## src/rtl/mem_access_unit.sv

```systemverilog
// ---------------------------------------------------------------------------
// mem_access_unit
//
// Memory-access stage that sits directly behind the execute ALU. It takes the
// ALU result, the decoded alucode and the store operand. For loads and stores
// it runs a req/gnt/rvalid handshake to data memory. It produces byte enables
// and lane-steered store data, and it extracts load data with sign or zero
// extension. Non-memory ops pass straight through to write-back with one cycle
// of latency. The upstream stage is stalled while a memory transaction is
// outstanding.
//
// Optional build macro:
//   MISALIGN_TRAP_EN - misaligned loads/stores are caught in IDLE. No request
//                      is issued and bus_err pulses instead. When the macro is
//                      undefined, misaligned accesses use the aligned word and
//                      the lane bits are truncated.
//
// Parameters:
//   ADDR_WIDTH - number of low address bits driven on dmem_addr
//   WAIT_LIMIT - cycles to wait for gnt/rvalid before abort (0 = unlimited)
//
// Ports:
//   clk, rst_n          clock, synchronous active-low reset
//   ex_valid            op from execute is valid
//   ex_alucode          decoded op
//   ex_result           ALU result / effective address
//   ex_store_data       rs2 value for stores
//   ex_rd               destination register
//   stall               upstream must hold its op (state != IDLE)
//   dmem_req/we/addr    memory request, write flag, word-aligned address
//   dmem_be/wdata       byte enables, lane-steered store data
//   dmem_gnt            memory accepted the request
//   dmem_rvalid/rdata   load data valid, raw load word
//   wb_valid/rd/data    write-back pulse, destination, value
//   bus_err             one-cycle pulse on timeout or trapped misalignment
// ---------------------------------------------------------------------------
module mem_access_unit #(
   parameter int ADDR_WIDTH = 32,
   parameter int WAIT_LIMIT = 0
) (
   input  logic                  clk,
   input  logic                  rst_n,
   input  logic                  ex_valid,
   input  logic [5:0]            ex_alucode,
   input  logic [31:0]           ex_result,
   input  logic [31:0]           ex_store_data,
   input  logic [4:0]            ex_rd,
   output logic                  stall,
   output logic                  dmem_req,
   output logic                  dmem_we,
   output logic [ADDR_WIDTH-1:0] dmem_addr,
   output logic [3:0]            dmem_be,
   output logic [31:0]           dmem_wdata,
   input  logic                  dmem_gnt,
   input  logic                  dmem_rvalid,
   input  logic [31:0]           dmem_rdata,
   output logic                  wb_valid,
   output logic [4:0]            wb_rd,
   output logic [31:0]           wb_data,
   output logic                  bus_err
);

   // Decoded op codes shared with the execute stage.
   localparam logic [5:0] ALU_LB  = 6'd20;
   localparam logic [5:0] ALU_LH  = 6'd21;
   localparam logic [5:0] ALU_LW  = 6'd22;
   localparam logic [5:0] ALU_LBU = 6'd23;
   localparam logic [5:0] ALU_LHU = 6'd24;
   localparam logic [5:0] ALU_SB  = 6'd25;
   localparam logic [5:0] ALU_SH  = 6'd26;
   localparam logic [5:0] ALU_SW  = 6'd27;

   localparam bit          TIMEOUT_EN = (WAIT_LIMIT > 0);
   localparam logic [31:0] WAIT_LAST  = TIMEOUT_EN ? 32'(WAIT_LIMIT - 1) : 32'd0;

   typedef enum logic [1:0] {
      IDLE = 2'd0,
      REQ  = 2'd1,
      RESP = 2'd2
   } state_t;

   state_t                state_q, state_d;
   logic [5:0]            op_q, op_d;
   logic [1:0]            lane_q, lane_d;
   logic [4:0]            rd_q, rd_d;
   logic                  we_q, we_d;
   logic [ADDR_WIDTH-1:0] addr_q, addr_d;
   logic [3:0]            be_q, be_d;
   logic [31:0]           wdata_q, wdata_d;
   logic [31:0]           wait_cnt_q, wait_cnt_d;
   logic                  wb_valid_q, wb_valid_d;
   logic [4:0]            wb_rd_q, wb_rd_d;
   logic [31:0]           wb_data_q, wb_data_d;
   logic                  bus_err_q, bus_err_d;
   logic                  trap_hit;

   function automatic logic is_load(input logic [5:0] op);
      return (op == ALU_LB) || (op == ALU_LH) || (op == ALU_LW) ||
             (op == ALU_LBU) || (op == ALU_LHU);
   endfunction

   function automatic logic is_store(input logic [5:0] op);
      return (op == ALU_SB) || (op == ALU_SH) || (op == ALU_SW);
   endfunction

   // A halfword access has the same lane truncation for SH/LH/LHU. Lane[0] is dropped.
   function automatic logic [3:0] byte_enables(input logic [5:0] op, input logic [1:0] lane);
      logic [3:0] be;
      be = 4'b1111;
      if (op == ALU_SB) begin
         be = 4'b0001 << lane;
      end else if (op == ALU_SH) begin
         be = lane[1] ? 4'b1100 : 4'b0011;
      end
      return be;
   endfunction

   // Replicate the operand across every lane so that memory can pick its lane from dmem_be.
   function automatic logic [31:0] steer_store(input logic [5:0] op, input logic [31:0] data);
      logic [31:0] w;
      w = data;
      if (op == ALU_SB) begin
         w = {4{data[7:0]}};
      end else if (op == ALU_SH) begin
         w = {2{data[15:0]}};
      end
      return w;
   endfunction

   function automatic logic [31:0] extract_load(input logic [5:0] op, input logic [1:0] lane,
                                                input logic [31:0] word);
      logic [7:0]  byte_sel;
      logic [15:0] half_sel;
      logic [31:0] res;
      byte_sel = word[{lane, 3'b000} +: 8];
      half_sel = lane[1] ? word[31:16] : word[15:0];
      res      = word;
      case (op)
         ALU_LB:  res = {{24{byte_sel[7]}}, byte_sel};
         ALU_LBU: res = {24'd0, byte_sel};
         ALU_LH:  res = {{16{half_sel[15]}}, half_sel};
         ALU_LHU: res = {16'd0, half_sel};
         default: res = word;
      endcase
      return res;
   endfunction

`ifdef MISALIGN_TRAP_EN
   // A halfword access is misaligned on an odd lane. A word access is misaligned on any nonzero lane.
   function automatic logic is_misaligned(input logic [5:0] op, input logic [1:0] lane);
      logic half_op;
      logic word_op;
      half_op = (op == ALU_LH) || (op == ALU_LHU) || (op == ALU_SH);
      word_op = (op == ALU_LW) || (op == ALU_SW);
      return (half_op && lane[0]) || (word_op && (lane != 2'b00));
   endfunction

   assign trap_hit = is_misaligned(ex_alucode, ex_result[1:0]);
`else
   assign trap_hit = 1'b0;
`endif

   // The request stays high for the whole of REQ. The captured addr/be/wdata/we
   // registers do not change until the grant, so they are stable throughout.
   assign stall      = (state_q != IDLE);
   assign dmem_req   = (state_q == REQ);
   assign dmem_we    = we_q;
   assign dmem_addr  = addr_q;
   assign dmem_be    = be_q;
   assign dmem_wdata = wdata_q;
   assign wb_valid   = wb_valid_q;
   assign wb_rd      = wb_rd_q;
   assign wb_data    = wb_data_q;
   assign bus_err    = bus_err_q;

   // Next-state and output logic. wb_valid and bus_err default to 0, so they are one-cycle pulses.
   // In IDLE the unit captures the op. In REQ it waits for the grant. In RESP it
   // waits for load data. The wait counter restarts whenever REQ or RESP is entered.
   always_comb begin
      state_d    = state_q;
      op_d       = op_q;
      lane_d     = lane_q;
      rd_d       = rd_q;
      we_d       = we_q;
      addr_d     = addr_q;
      be_d       = be_q;
      wdata_d    = wdata_q;
      wait_cnt_d = wait_cnt_q;
      wb_valid_d = 1'b0;
      wb_rd_d    = wb_rd_q;
      wb_data_d  = wb_data_q;
      bus_err_d  = 1'b0;

      case (state_q)
         IDLE: begin
            if (ex_valid) begin
               if (!is_load(ex_alucode) && !is_store(ex_alucode)) begin
                  wb_valid_d = 1'b1;
                  wb_data_d  = ex_result;
                  wb_rd_d    = ex_rd;
               end else if (trap_hit) begin
                  bus_err_d = 1'b1;
               end else begin
                  op_d       = ex_alucode;
                  lane_d     = ex_result[1:0];
                  rd_d       = ex_rd;
                  we_d       = is_store(ex_alucode);
                  addr_d     = {ex_result[ADDR_WIDTH-1:2], 2'b00};
                  be_d       = byte_enables(ex_alucode, ex_result[1:0]);
                  wdata_d    = steer_store(ex_alucode, ex_store_data);
                  wait_cnt_d = 32'd0;
                  state_d    = REQ;
               end
            end
         end

         REQ: begin
            if (dmem_gnt) begin
               wait_cnt_d = 32'd0;
               state_d    = we_q ? IDLE : RESP;
            end else if (TIMEOUT_EN && (wait_cnt_q == WAIT_LAST)) begin
               bus_err_d = 1'b1;
               state_d   = IDLE;
            end else if (TIMEOUT_EN) begin
               wait_cnt_d = wait_cnt_q + 32'd1;
            end
         end

         RESP: begin
            if (dmem_rvalid) begin
               wb_valid_d = 1'b1;
               wb_rd_d    = rd_q;
               wb_data_d  = extract_load(op_q, lane_q, dmem_rdata);
               state_d    = IDLE;
            end else if (TIMEOUT_EN && (wait_cnt_q == WAIT_LAST)) begin
               bus_err_d = 1'b1;
               state_d   = IDLE;
            end else if (TIMEOUT_EN) begin
               wait_cnt_d = wait_cnt_q + 32'd1;
            end
         end

         default: begin
            state_d = IDLE;
         end
      endcase
   end

   // State and output registers. Reset abandons any transaction that is in flight.
   always_ff @(posedge clk) begin
      if (!rst_n) begin
         state_q    <= IDLE;
         op_q       <= 6'd0;
         lane_q     <= 2'd0;
         rd_q       <= 5'd0;
         we_q       <= 1'b0;
         addr_q     <= '0;
         be_q       <= 4'd0;
         wdata_q    <= 32'd0;
         wait_cnt_q <= 32'd0;
         wb_valid_q <= 1'b0;
         wb_rd_q    <= 5'd0;
         wb_data_q  <= 32'd0;
         bus_err_q  <= 1'b0;
      end else begin
         state_q    <= state_d;
         op_q       <= op_d;
         lane_q     <= lane_d;
         rd_q       <= rd_d;
         we_q       <= we_d;
         addr_q     <= addr_d;
         be_q       <= be_d;
         wdata_q    <= wdata_d;
         wait_cnt_q <= wait_cnt_d;
         wb_valid_q <= wb_valid_d;
         wb_rd_q    <= wb_rd_d;
         wb_data_q  <= wb_data_d;
         bus_err_q  <= bus_err_d;
      end
   end

endmodule
```

## config.mk

```make
export PLATFORM = asap7
export DESIGN_NAME = mem_access_unit
export DESIGN_NICKNAME = d
export VERILOG_FILES = /design/src/rtl/mem_access_unit.sv
export SDC_FILE = /design/constraint.sdc
export NUM_CORES = 1
export LEC_CHECK = 0
export ABC_AREA = 1
export BUFFER_PORTS_ARGS = -buffer_cell BUFx2_ASAP7_75t_R
export CAP_MARGIN = 20
export CORE_ASPECT_RATIO = 0.8
export CORE_UTILIZATION = 50
export CORNER = BC
export CTS_BUF_LIST = BUFx4_ASAP7_75t_R
export DETAILED_ROUTE_END_ITERATION = 10
export HOLD_SLACK_MARGIN = 3.0
export PLACE_DENSITY_LB_ADDON = 0.08
export SLEW_MARGIN = 20
export SYNTH_ARGS = -nofsm -noshare
export SYNTH_HDL_FRONTEND = slang
export SYNTH_SLANG_ARGS = --single-unit
```

## constraint.sdc

```tcl
# times in ps, capacitances in fF
create_clock -name clk -period 530 [get_ports clk]
set_input_delay 26.5 -clock clk [delete_from_list [all_inputs] [get_ports clk]]
set_output_delay 26.5 -clock clk [all_outputs]
set_load 2 [all_outputs]
```

# Word level (Yosys, flattened, before mapping)
# Cells that the tools add are included.
dict set report classes {
  shifts 2
  muxes 25
  n_reduce_logical 15
  bitwise_logic 1
  n_eq_ne 19
}
# operator n
set ops {}
lappend ops {{32-bit 2-to-1 mux} 5}
lappend ops {{32-bit one-hot mux with 4 select lines} 1}
lappend ops {{6-bit by 5-bit == test with 1-bit output, second input constant} 12}
lappend ops {{32-bit one-hot mux with 2 select lines} 1}
lappend ops {{32-bit by 6-bit variable part select with 8-bit output} 1}
lappend ops {{16-bit 2-to-1 mux} 1}
lappend ops {{5-bit 2-to-1 mux} 3}
lappend ops {{4-bit 2-to-1 mux} 3}
lappend ops {{2-bit 2-to-1 mux} 5}
lappend ops {{5-bit one-hot mux with 2 select lines} 1}
lappend ops {{2-bit != test, second input constant} 4}
lappend ops {{4-bit AND reduction} 2}
lappend ops {{1-bit logical OR} 6}
lappend ops {{2-bit one-hot mux with 3 select lines} 1}
lappend ops {{2-bit nonzero test} 2}
lappend ops {{1-bit by 2-bit left shift with 4-bit output, first input constant} 1}
lappend ops {{1-bit 2-to-1 mux} 3}
lappend ops {{3-bit AND reduction} 1}
lappend ops {{2-bit by 1-bit == test with 1-bit output, second input constant} 1}
lappend ops {{2-bit == test, second input constant} 1}
lappend ops {{1-bit logical NOT} 2}
lappend ops {{2-bit logical NOT} 1}
lappend ops {{2-bit by 1-bit != test with 1-bit output, second input constant} 1}
lappend ops {{1-bit one-hot mux with 2 select lines} 1}
lappend ops {{other kinds (2)} 2}
dict set report word_totals {
  wordCells 73
  ff_bits 120
  in_bits 112
  out_inout_bits 110
}

# Depth between registers and ports, before layout
# Gate-level depths: netlist of the first run.
dict set report depth {
  word_depth 10
  depth_mapped 10
}

# Worst setup path after synthesis of the first run
# Ideal clock, no wire load.
dict set report synth_path {
  path_kind {reg2reg}
  startpoint {reg state_q[1]}
  endpoint {reg wb_data_q[27], in the netlist wb_data[27]}
  slack_ps 314.5
  setup_ps 14.7
  arrival_time_ps 200.9
  path_stages_with_launch 10
  required_time_ps 515.3
  cell_sequence {DFFHQNx1 -> INVx2 -> NAND2x2 -> NOR2x1 -> OR3x1 -> BUFx6f -> NOR2x2 -> BUFx2 -> OAI21x1 -> AOI21x1}
}
dict set report synth_between {
  elab_chain_cells 3
}
# element line
set synth_rtl {}
lappend synth_rtl {{from (decl)} 82} ;# state_t state_q, state_d;
lappend synth_rtl {{from (signal assigned)} 266} ;# state_q <= state_d;
lappend synth_rtl {{2-bit == test or 2-bit logical NOT (tied branches)} 194} ;# case (state_q)
lappend synth_rtl {{2-bit != test (no line) or 2-bit nonzero test (tied branches)} n/a}
lappend synth_rtl {{4-bit AND reduction (no line)} n/a}
lappend synth_rtl {{to (signal assigned)} 277} ;# wb_data_q <= wb_data_d;
lappend synth_rtl {{to (decl)} 93} ;# logic [31:0] wb_data_q, wb_data_d;
# Several ways; a longest one is shown, not always the timed one.
# A chain may end at the register's enable or synchronous reset.

# Worst setup path after layout of the first run
dict set report layout_path {
  startpoint {reg state_q[1]}
  endpoint {reg wb_data_q[8], in the netlist wb_data[8]}
}
# Same word-level chain as after synthesis.

==> out/qor.log, run 1 <==
INFO  floorplan      initial_utilization=50.8%
INFO  sta            sum_of_negative_setup_slack=0ps
INFO  cts            clk_transition_reported_paths=16ps
INFO  drt            antenna_violating_nets_post_route=0
INFO  grt            wire_length_of_the_first_global_routing_pass=3.99mm
INFO  floorplan      floorplan.io_pins=222
INFO  final_layout   area_growth=28.1%
INFO  job            timing.max_cap.violations=0
INFO  cts            tritoncts_clock_tree=built
INFO  run_status     status=finished, final reports clean
INFO  final_layout   post_layout_nonfiller_instances=1303
INFO  cts            clock_latency=55ps
INFO  drt            drtIter0Drc=137
INFO  grt            grtUsageTotal=11.5%
INFO  worst_setup_path startpoint_type=flop
INFO  logic_synthesis post_synth_and_or_nand_nor_area_fraction=16.6%
INFO  sta            worst-slew-pin-transition=197ps
INFO  logic_synthesis yosys.area_share.adder=0%
INFO  cts            cts_bufs_inserted=17
INFO  sta            finalHoldViolations=0
INFO  drt            via_count=8639
INFO  cts            cts.sinks=120
INFO  drt            detailedRoute.firstPassIterationCount=3
INFO  floorplan      fp-row-count=47
INFO  power          report.power.total=810µW
INFO  grt            grt.busiest_layer=M2
INFO  worst_setup_path critical_path_start_end_classification=reg -> reg
INFO  power          power.net_switching=249µW
INFO  drt            route.final.wire_length=2.56mm
INFO  placed_design  dpl.hpwl=1.81mm
INFO  worst_setup_path timing.critical_path.required=572ps
INFO  grt            use_m4=4.82%
INFO  drt            detail_route.drc_violations=0
INFO  cts            post_cts_resized=0
INFO  logic_synthesis synth_xor_xnor_area_share=0.155%
INFO  floorplan      fp.dieH=14.9µm
INFO  placed_design  portBuffers=218
INFO  grt            grt_overflow=0
INFO  cts            htreeDepth=4
INFO  power          power.share.combinational=24.0%
INFO  sta            fmaxAchievable=2680MHz
INFO  placed_design  place_congestion=0.572
INFO  drt            detail_route.wl_per_cell=1.96µm
INFO  logic_synthesis proportion_of_synthesized_chip_area_in_sequential_cells=33.8%
INFO  logic_synthesis synth.ff_latch_count=120
INFO  placed_design  place.detailed.instances=1128
INFO  sta            min_period=373ps
INFO  power          power.share.clock=30.2%
INFO  sta            relSlewSlack=38.3%
INFO  logic_synthesis synth_cells=874
INFO  floorplan      die_area=269µm²
INFO  power          power-per-cell-area=6110mW/mm²
INFO  logic_synthesis synth_ff_type=DFFHQNx1
INFO  floorplan      placeableCoreArea=204µm²
INFO  grt            vias_in_the_first_global_route=7939
INFO  logic_synthesis yosys_warnings=1
INFO  drt            drt-vias-per-instance=6.63
INFO  logic_synthesis synthArstFlopShare=0%
INFO  logic_synthesis synth_comb_area_leader=compound AO/OA/AOI/OAI gates
INFO  power          p_seq_share=45.8%
INFO  worst_setup_path ff2ff_path_depth=9
INFO  worst_setup_path cp_max_fo=37
INFO  sta            final.setup_skew=3.35ps
INFO  sta            finalSetupViolCount=0
INFO  cts            cts_root_buf=BUFx4
INFO  final_layout   final_nets=1308
INFO  power          worst_ir_drop_vdd=2990µV
INFO  final_layout   final_core_util=65.1%
INFO  sta            fin_crit_sh=70.3%
INFO  cts            clock_path_buffers=2
INFO  sta            rsz0062_at_grt=false
INFO  logic_synthesis yosysUniqueCellTypes=26
INFO  grt            grt_use_m3=19.4%
INFO  grt            pin_count_of_the_biggest_net_entering_global_routing=97
INFO  floorplan      die_w=18.1µm
INFO  worst_setup_path timing.critical_path.to_type=flop
INFO  final_layout   fraction_of_final_layout_cells_with_drive_strength_greater_than_1=50.0%
INFO  worst_setup_path timing.critical_path.arrival=415ps
INFO  power          cell_internal_pwr=561µW
INFO  final_layout   diodes=0
INFO  sta            worst_hold_slack=4.18ps
INFO  logic_synthesis netlist_area=103µm²
INFO  logic_synthesis synth.avg_cell_area=0.118µm²
INFO  sta            drv_slew=0
INFO  logic_synthesis synth_compound_gate_area_share=37.6%
INFO  grt            m2_usage=29.2%
INFO  hold_path      worst_hold_path.num_cells=5
INFO  power          switching_share=30.8%
INFO  power          power_leakage=83.9nW
INFO  hold_path      min_path_type=in -> reg
[worst paths after layout]
kind                            from                       end  slack (ps)
max          state_q[1]$_SDFFE_PN0P_   wb_data[8]$_SDFFE_PN0P_         157
max reg2reg  state_q[1]$_SDFFE_PN0P_   wb_data[8]$_SDFFE_PN0P_         157
min                   dmem_rdata[10]  wb_data[10]$_SDFFE_PN0P_           4
min reg2reg    wb_rd[3]$_SDFFE_PN0P_     wb_rd[3]$_SDFFE_PN0P_          37
[per-layer routing]
layer  vias to the layer above  routed length [µm]
M5                           0                 115
M3                         535                1070
M2                        4499                1070
M7                           -                   0
M1                        3471                   -
M6                           0                   0
M4                         134                 304
[cells in the final DEF (no fill, tap or decap)]
cell type / netlist / routed
INVx1: 160 / 160
INVx2: 2 / 6
INVx4: 0 / 3
INVx6: 0 / 1
AND3x2: 0 / 1
NOR2x2: 1 / 2
AOI211x1: 4 / 4
OAI21x1: 71 / 71
BUFx12f: 0 / 1
NOR2x1: 23 / 22
BUFx6f: 1 / 2
BUFx3: 7 / 3
OR3x1: 1 / 1
TIELOx1: 1 / 3
AOI21x1: 56 / 56
AND2x2: 22 / 22
BUFx4: 0 / 20
NAND2x1: 63 / 62
INVx3: 1 / 3
AND3x1: 4 / 3
OR4x1: 1 / 1
NAND2x2: 2 / 3
DFFHQNx1: 120 / 120
BUFx16f: 0 / 4
OA21x2: 167 / 167
XOR2x2: 1 / 1
AO21x1: 59 / 59
BUFx2: 55 / 356
INVx5: 0 / 2
NOR3x1: 41 / 41
NAND3x1: 1 / 1
OA22x2: 8 / 8
[synth_stat cells, types with 2 or more instances]
library cell	number	area [µm²]
AND2x2	22	1.92
AND3x1	4	0.350
AO21x1	59	5.16
AOI211x1	4	0.700
AOI21x1	56	6.53
BUFx2	55	4.01
BUFx3	7	0.612
BUFx4f	2	0.233
DFFHQNx1	120	35.0
INVx1	160	7.00
INVx2	2	0.117
NAND2x1	63	5.51
NAND2x2	2	0.292
NOR2x1	23	2.01
NOR3x1	41	6.58
OA21x2	167	17.0
OA22x2	8	1.17
OAI21x1	71	8.28
[per-stage QoR]
step,setup WS (ps),instance area (µm²)
6_report,157,132
2_1_floorplan,314,104
3_3_place_gp,178,118
4_1_cts,169,130
3_5_place_dp,172,118
5_1_grt,147,132
[worst max-delay path, cell delays in order, from the launching register on]
cell	delay, ps
DFFHQNx1	47
INVx2	31
NAND2x2	15
BUFx3	32
NOR2x1	21
OR3x1	56
NOR2x2	55
BUFx6f	33
OAI21x1	16
AOI21x1	12
[cell type report]
| type | count | area, µm² |
|---|---|---|
| timing repair buffer | 366 | 28.1 |
| inverter | 163 | 7.19 |
| tie | 3 | 0.131 |
| tap | 94 | 2.74 |
| clock inverter | 12 | 0.962 |
| sequential | 120 | 35.0 |
| multi-input combinational | 525 | 56.3 |
| clock buffer | 20 | 2.04 |
| fill | 1187 | 71.1 |
[kinds of logic after synthesis]
family          count (synthesis)
buf+inv                       228
flops                         120
xor+xnor                        1
simple gates                  159
other cells                     1
compound gates                365
[sequential cells by signal (all words and copies together), names as in the netlist, 2 cells and up]
signal / count
dmem_addr: 30
dmem_be: 4
dmem_wdata: 32
lane_q: 2
op_q: 6
rd_q: 5
state_q: 2
wb_data: 32
wb_rd: 5
[power groups by stage]
| stage | combinational, mW | clock, mW | sequential [mW] |
|---|---|---|---|
| 6_report | 0.195 | 0.244 | 0.371 |
| 5_1_grt | 0.203 | 0.259 | 0.372 |
| 4_1_cts | 0.191 | 0.247 | 0.371 |
| 3_5_place_dp | 0.171 | 0 | 0.383 |
| 3_3_place_gp | 0.170 | 0 | 0.383 |
| 2_1_floorplan | 0.121 | 0 | 0.382 |
[timing repair]
| item | 4_1_cts | 5_1_grt |
|---|---|---|
| hold endpoints to repair | 102 | 14 |
| setup buffers | 0 | 0 |
| hold buffers | 122 | 16 |
Power figures use the tool's default switching activity.
==> inputs of run 2 (changes only) <==
==> constraint.sdc (replaced) <==
# times in ps, capacitances in fF
create_clock -name clk -period 325 [get_ports clk]
set_input_delay 16.25 -clock clk [delete_from_list [all_inputs] [get_ports clk]]
set_output_delay 16.25 -clock clk [all_outputs]
set_load 2 [all_outputs]
==> run 2 against run 1 <==
Hold slack gained 1.3 ps. Final cell count grew 7.4%. Die area is the same. Sequential power grew 63%. Power grew 64%. Register-to-register slack lost 110 ps. Clock skew grew 0.52 ps. Critical path depth shrank 3. Count of clock-buffer cells in the layout shrank 2. Largest cell class unchanged. Highest routed layer unchanged.
==> out/qor.log, run 2 (synthesis gave the netlist of run 1 again) <==
INFO  run_status     status=finished, final reports clean
INFO  power          worst_ir_drop_vdd=5040µV [+68%]
INFO  sta            final.setup_skew=3.87ps [+0.516 ps]
INFO  sta            worst-slew-pin-transition=248ps [+50.2 ps]
INFO  placed_design  pre_cts_slack=58.6ps [-113 ps]
INFO  worst_setup_path timing.critical_path.arrival=317ps [-98 ps]
INFO  final_layout   diodes=0 [unchanged]
INFO  sta            fin_crit_sh=84.2% [+14 points]
INFO  worst_setup_path critical_path_start_end_classification=reg -> reg
INFO  drt            drt-vias-per-instance=6.69 [+0.83%]
INFO  sta            finalHoldViolations=0 [unchanged]
INFO  cts            cts.sinks=120 [unchanged]
INFO  placed_design  dpl.hpwl=1.86mm [+2.7%]
INFO  final_layout   final_nets=1405 [+7.4%]
INFO  sta            fmaxAchievable=3660MHz [+36%]
INFO  sta            rsz0062_at_grt=false
INFO  floorplan      fp-row-count=47 [unchanged]
INFO  sta            relSlewSlack=22.6% [-16 points]
INFO  floorplan      floorplan.io_pins=222 [unchanged]
INFO  sta            drv_slew=0 [unchanged]
INFO  grt            pin_count_of_the_biggest_net_entering_global_routing=96 [-1.0%]
INFO  grt            grt_overflow=0 [unchanged]
INFO  final_layout   final_core_util=68.1% [+3.0 points]
INFO  hold_path      min_path_type=in -> reg
INFO  drt            detailedRoute.firstPassIterationCount=3 [unchanged]
INFO  worst_setup_path startpoint_type=flop
INFO  placed_design  portBuffers=218 [unchanged]
INFO  floorplan      initial_utilization=50.8% [unchanged]
INFO  drt            antenna_violating_nets_post_route=0 [unchanged]
INFO  floorplan      fp.dieH=14.9µm [unchanged]
INFO  worst_setup_path critPathSlowestCell=DFFHQNx1
INFO  worst_setup_path timing.critical_path.required=369ps [-204 ps]
INFO  worst_setup_path critical_path.cell_chain=NAND2x2 -> BUFx3 -> AOI21x1 -> NAND2x2 -> OAI21x1 -> AOI21x1
INFO  floorplan      die_w=18.1µm [unchanged]
INFO  drt            detail_route.drc_violations=0 [unchanged]
INFO  final_layout   layout_commonest_cell=BUFx2
INFO  grt            wire_length_of_the_first_global_routing_pass=4.25mm [+6.6%]
INFO  grt            vias_in_the_first_global_route=8687 [+9.4%]
INFO  cts            cts_bufs_inserted=17 [unchanged]
INFO  drt            route.final.wire_length=2.69mm [+5.2%]
INFO  sta            finalSetupViolCount=0 [unchanged]
INFO  cts            clock_latency=55ps [about the same]
INFO  drt            detail_route.wl_per_cell=1.92µm [-2.1%]
INFO  power          power_leakage=87.5nW [+4.3%]
INFO  power          power-per-cell-area=9600mW/mm² [+57%]
INFO  cts            tritoncts_clock_tree=built
INFO  final_layout   area_growth=34.0%
INFO  floorplan      die_area=269µm² [unchanged]
INFO  sta            min_period=274ps [-99.3 ps]
INFO  placed_design  place_congestion=0.580 [+1.5%]
INFO  sta            sum_of_negative_setup_slack=0ps [unchanged]
INFO  drt            drtIter0Drc=149 [+8.8%]
INFO  cts            htreeDepth=4 [unchanged]
INFO  job            timing.max_cap.violations=0 [unchanged]
INFO  sta            finalWorstSetupSlack=51.5ps [-106 ps]
INFO  final_layout   layout_common_cells=448 x BUFx2, 167 x OA21x2, 160 x INVx1
INFO  cts            clk_transition_reported_paths=18ps [about the same]
INFO  worst_setup_path cp_max_fo=22 [-41%]
INFO  floorplan      placeableCoreArea=204µm² [unchanged]
INFO  cts            cts_root_buf=BUFx4
INFO  worst_setup_path timing.critical_path.to_type=flop
INFO  cts            clock_path_buffers=2 [unchanged]
INFO  final_layout   fraction_of_final_layout_cells_with_drive_strength_greater_than_1=53.8% [+3.7 points]
INFO  worst_setup_path timing.critical_path.slowest_cell_delay=74ps [+18 ps]
INFO  drt            via_count=9359 [+8.3%]
INFO  grt            grtUsageTotal=12.2% [+0.68 points]
-- run 2: what timing repair did --
item / CTS / global route
setup buffers: 0 / 0
hold buffers: 230 / 0
resized for setup: 0 / 0
endpoints found under the hold margin: 117 / 0
endpoints found under the setup margin: 0 / 0
-- run 2: final cells by class --
type / count / area, µm²
clock inverter: 14 / 1.04
multi-input combinational: 525 / 56.3
clock buffer: 18 / 1.84
tap: 94 / 2.74
tie: 3 / 0.131
inverter: 163 / 7.19
fill: 1159 / 64.9
sequential: 120 / 35.0
timing repair buffer: 463 / 34.3
-- run 2: layer usage --
| layer | global-route usage [%] | vias to the layer above | wire (µm) |
|---|---|---|---|
| M7 | 0 | - | 0 |
| M6 | 0 | 0 | 0 |
| M5 | 4.04 | 0 | 119 |
| M4 | 3.82 | 148 | 307 |
| M3 | 21.9 | 651 | 1170 |
| M2 | 30.3 | 4895 | 1100 |
| M1 | - | 3665 | - |
-- run 2: worst paths after layout --
| kind | from | to | slack (ps) | cells past startpoint |
|---|---|---|---|---|
| setup reg to reg | state_q[0]$_SDFFE_PN0P_ | wb_data[27]$_SDFFE_PN0P_ | 51 | 6 |
| hold / removal | dmem_rdata[13] | wb_data[13]$_SDFFE_PN0P_ | 5 | 6 |
| hold reg to reg | wb_rd[4]$_SDFFE_PN0P_ | wb_rd[4]$_SDFFE_PN0P_ | 36 | 1 |
| setup / recovery | state_q[0]$_SDFFE_PN0P_ | wb_data[27]$_SDFFE_PN0P_ | 51 | 6 |
-- run 2: power by group --
group	total (mW)	internal (mW)	leakage [nW]	switching [mW]
logic	0.341	0.172	65.8	0.168
registers	0.605	0.593	19.6	0.0118
clock network	0.385	0.152	2.07	0.233
-- run 2: worst max-delay path: cells and delay by family (launching register included) --
kind / cells / cell delay, ps
compound gates: 3 / 64
simple gates: 2 / 74
buf+inv: 1 / 37
flops: 1 / 74
-- run 2: per-stage QoR --
step / instances / hold WS, ps / cell area [µm²] / power, mW
after global placement: 1138 / 34.6 / 119 / 0.905
after floorplan: 876 / 21.8 / 104 / 0.821
after detailed placement: 1138 / 35.0 / 119 / 0.905
final: 1400 / 5.45 / 139 / 1.33
after global routing: 1400 / 3.05 / 139 / 1.36
after CTS: 1400 / 3.36 / 139 / 1.33
==> inputs of run 3 (changes only) <==
==> constraint.sdc (replaced) <==
# times in ps, capacitances in fF
create_clock -name clk -period 220 [get_ports clk]
set_input_delay 11 -clock clk [delete_from_list [all_inputs] [get_ports clk]]
set_output_delay 11 -clock clk [all_outputs]
set_load 2 [all_outputs]
==> run 3 against run 2 <==
Clock power grew 54%. Sequential share of layout area down 1.1 points. Routed wire length is 5.5% higher. Count of clock-buffer cells in the layout fell by 1. Combinational power rose by 55%. Utilization rose by 3.1 points. Critical endpoint is now dmem_addr[10]$_SDFFE_PN0P_. Largest cell class unchanged. Highest routed layer unchanged.
==> out/qor.log, run 3 (synthesis gave the netlist of run 1 again) <==
INFO  run_status     status=finished, final reports clean
INFO  sta            relSlewSlack=64.0% [+41 points]
INFO  worst_setup_path ff2ff_path_depth=6 [unchanged]
INFO  sta            fmaxAchievable=4690MHz [+28%]
INFO  drt            drtIter0Drc=187 [+26%]
INFO  worst_setup_path timing.critical_path.arrival=260ps [-57 ps]
INFO  final_layout   final_nets=1473 [+4.8%]
INFO  grt            pin_count_of_the_biggest_net_entering_global_routing=65 [-32%]
INFO  worst_setup_path critical_path.most_common_cell=OA21x2
INFO  cts            htreeDepth=4 [unchanged]
INFO  cts            cts_post_setup_buffers_inserted=0 [unchanged]
INFO  power          power_leakage=93.0nW [+6.3%]
INFO  sta            finalSetupViolCount=0 [unchanged]
INFO  floorplan      fp.dieH=14.9µm [unchanged]
INFO  floorplan      placeableCoreArea=204µm² [unchanged]
INFO  worst_setup_path cp-startpoint=state_q[0]$_SDFFE_PN0P_
INFO  sta            worst-slew-pin-transition=115ps [-133 ps]
INFO  sta            rsz0062_at_grt=false
INFO  sta            min_period=213ps [-60.1 ps]
INFO  power          worst_ir_drop_vdd=7080µV [+41%]
INFO  worst_setup_path critical_path.n_buffers_inverters=2 [+1]
INFO  final_layout   layout_common_cells=496 x BUFx2, 167 x OA21x2, 160 x INVx1
INFO  worst_setup_path r2r_start=state_q[0]$_SDFFE_PN0P_
INFO  worst_setup_path timing.critical_path.to_type=flop
INFO  hold_path      min_path_type=in -> reg
INFO  worst_setup_path timing.rr.end=dmem_addr[10]$_SDFFE_PN0P_
INFO  final_layout   diodes=0 [unchanged]
INFO  worst_setup_path critical-path-top-delay-family=flip-flops
INFO  worst_setup_path worst-path-stages=6 [unchanged]
INFO  drt            drt-vias-per-instance=6.51 [-2.6%]
INFO  cts            clock_path_buffers=2 [unchanged]
INFO  placed_design  dpl.hpwl=1.94mm [+4.7%]
INFO  power          power-per-cell-area=13900mW/mm² [+45%]
INFO  worst_setup_path startpoint_type=flop
INFO  sta            fin_crit_sh=97.0% [+13 points]
INFO  cts            clock_latency=55ps [about the same]
INFO  worst_setup_path cp-endpoint=dmem_addr[10]$_SDFFE_PN0P_
INFO  floorplan      floorplan.io_pins=222 [unchanged]
INFO  placed_design  place.detailed.instances=1158 [+1.8%]
INFO  final_layout   post_layout_nonfiller_instances=1468 [+4.9%]
INFO  final_layout   area_growth=40.0%
INFO  worst_setup_path r2r_setup_slack=7ps [-45 ps]
INFO  drt            via_count=9556 [+2.1%]
INFO  grt            grtUsageTotal=12.5% [+0.30 points]
INFO  placed_design  portBuffers=218 [unchanged]
INFO  worst_setup_path timing.critical_path.required=267ps [-102 ps]
INFO  worst_setup_path cp_max_fo=55 [+150%]
INFO  floorplan      initial_utilization=50.8% [unchanged]
INFO  worst_setup_path timing.critical_path.slowest_cell_delay=54ps [-21 ps]
INFO  sta            drv_slew=0 [unchanged]
INFO  floorplan      die_w=18.1µm [unchanged]
INFO  worst_setup_path critical_path_start_end_classification=reg -> reg
INFO  drt            route.final.wire_length=2.84mm [+5.5%]
INFO  final_layout   n_fill_cell=1131 [-2.4%]
INFO  power          report.power.total=2.01mW [+51%]
INFO  placed_design  place_congestion=0.562 [-3.1%]
INFO  grt            vias_in_the_first_global_route=8776 [+1.0%]
INFO  worst_setup_path critPathSlowestCell=DFFHQNx2
INFO  drt            detailedRoute.firstPassIterationCount=3 [unchanged]
INFO  cts            cts.sinks=120 [unchanged]
INFO  floorplan      fp-row-count=47 [unchanged]
INFO  floorplan      die_area=269µm² [unchanged]
INFO  drt            detail_route.drc_violations=0 [unchanged]
INFO  drt            antenna_violating_nets_post_route=0 [unchanged]
INFO  job            timing.max_cap.violations=0 [unchanged]
INFO  worst_setup_path critical_path.cell_chain=AND2x2 -> AND3x2 -> BUFx24 -> OA21x2 -> OA21x2 -> BUFx2
INFO  cts            tritoncts_clock_tree=built
INFO  final_layout   layout_commonest_cell=BUFx2
INFO  drt            detail_route.wl_per_cell=1.94µm [+0.65%]
INFO  grt            wire_length_of_the_first_global_routing_pass=4.34mm [+2.1%]
INFO  sta            final.setup_skew=3.31ps [-0.556 ps]
INFO  grt            grt_overflow=0 [unchanged]
INFO  cts            cts_bufs_inserted=17 [unchanged]
INFO  final_layout   fraction_of_final_layout_cells_with_drive_strength_greater_than_1=56.1% [+2.4 points]
INFO  cts            cts_root_buf=BUFx4
INFO  sta            sum_of_negative_setup_slack=0ps [unchanged]
INFO  sta            finalHoldViolations=0 [unchanged]
INFO  cts            clk_transition_reported_paths=18ps [about the same]
-- run 3: cell count changes in the layout (fill, tap and decap cells not counted), moves of 2 or more --
cell / before / now
BUFx2: 448 / 496
INVx2: 8 / 6
BUFx6f: 6 / 11
INVx5: 0 / 3
BUFx3: 9 / 23
-- run 3: through the flow --
step	hold slack, ps	cell area (µm²)	utilization (%)	worst slack (ps)
after floorplan	16.6	104	-	4.45
after global placement	29.3	121	59.6	15.9
after detailed placement	29.3	121	59.6	12.7
after CTS	-15.8	142	69.8	8.27
after global routing	3.00	145	71.2	4.23
final	5.43	145	71.2	6.62
-- run 3: how the worst min path moves through the flow --
stage | endpoint | depth (start not counted) | slack, ps | startpoint
6_report | wb_data[5]$_SDFFE_PN0P_ | 6 | 5 | dmem_rdata[5]
5_1_grt | wb_data[5]$_SDFFE_PN0P_ | 6 | 3 | dmem_rdata[5]
4_1_cts | dmem_wdata[29]$_SDFFE_PN0P_ | 3 | -16 | ex_store_data[29]
3_5_place_dp | dmem_addr[24]$_SDFFE_PN0P_ | 2 | 29 | ex_result[24]
3_3_place_gp | dmem_addr[24]$_SDFFE_PN0P_ | 2 | 29 | ex_result[24]
2_1_floorplan | dmem_addr[10]$_SDFFE_PN0P_ | 1 | 17 | ex_result[10]
-- run 3: report_power, final --
group	switching (mW)	internal, mW	leakage, nW	total, mW
registers	0.0167	0.875	19.6	0.892
clock network	0.367	0.224	2.22	0.591
logic	0.257	0.269	71.1	0.527
total	0.642	1.37	93.0	2.01
-- run 3: final cells by class --
cell class                 count  area, µm²  area share [%]
clock inverter                15       1.47            1.02
inverter                     163       7.19            4.96
clock buffer                  17       1.74            1.20
sequential                   120       35.0            24.2
tie                            3      0.131          0.0906
tap                           94       2.74            1.89
timing repair buffer         531       40.2            27.8
multi-input combinational    525       56.3            38.9
-- run 3: repair_timing --
item / 4_1_cts / 5_1_grt
endpoints found under the setup margin: 0 / 2
hold buffers: 240 / 38
hold endpoints to repair: 117 / 33
gates resized for setup: 0 / 1
-- run 3: worst register-to-register path: cells and delay by family (launching register included) --
| family | cells | stage delay [ps] |
|---|---|---|
| AO/OA/AOI/OAI | 2 | 64 |
| buffers and inverters | 2 | 37 |
| flip-flops | 1 | 54 |
| AND/OR/NAND/NOR | 2 | 52 |
-- run 3: layer usage --
layer	global-route usage, %	wire (µm)	vias up
M1	-	-	3801
M2	30.8	1130	4987
M3	22.5	1270	618
M4	4.28	327	150
M5	3.97	118	0
M6	0	0	0
M7	0	0	-
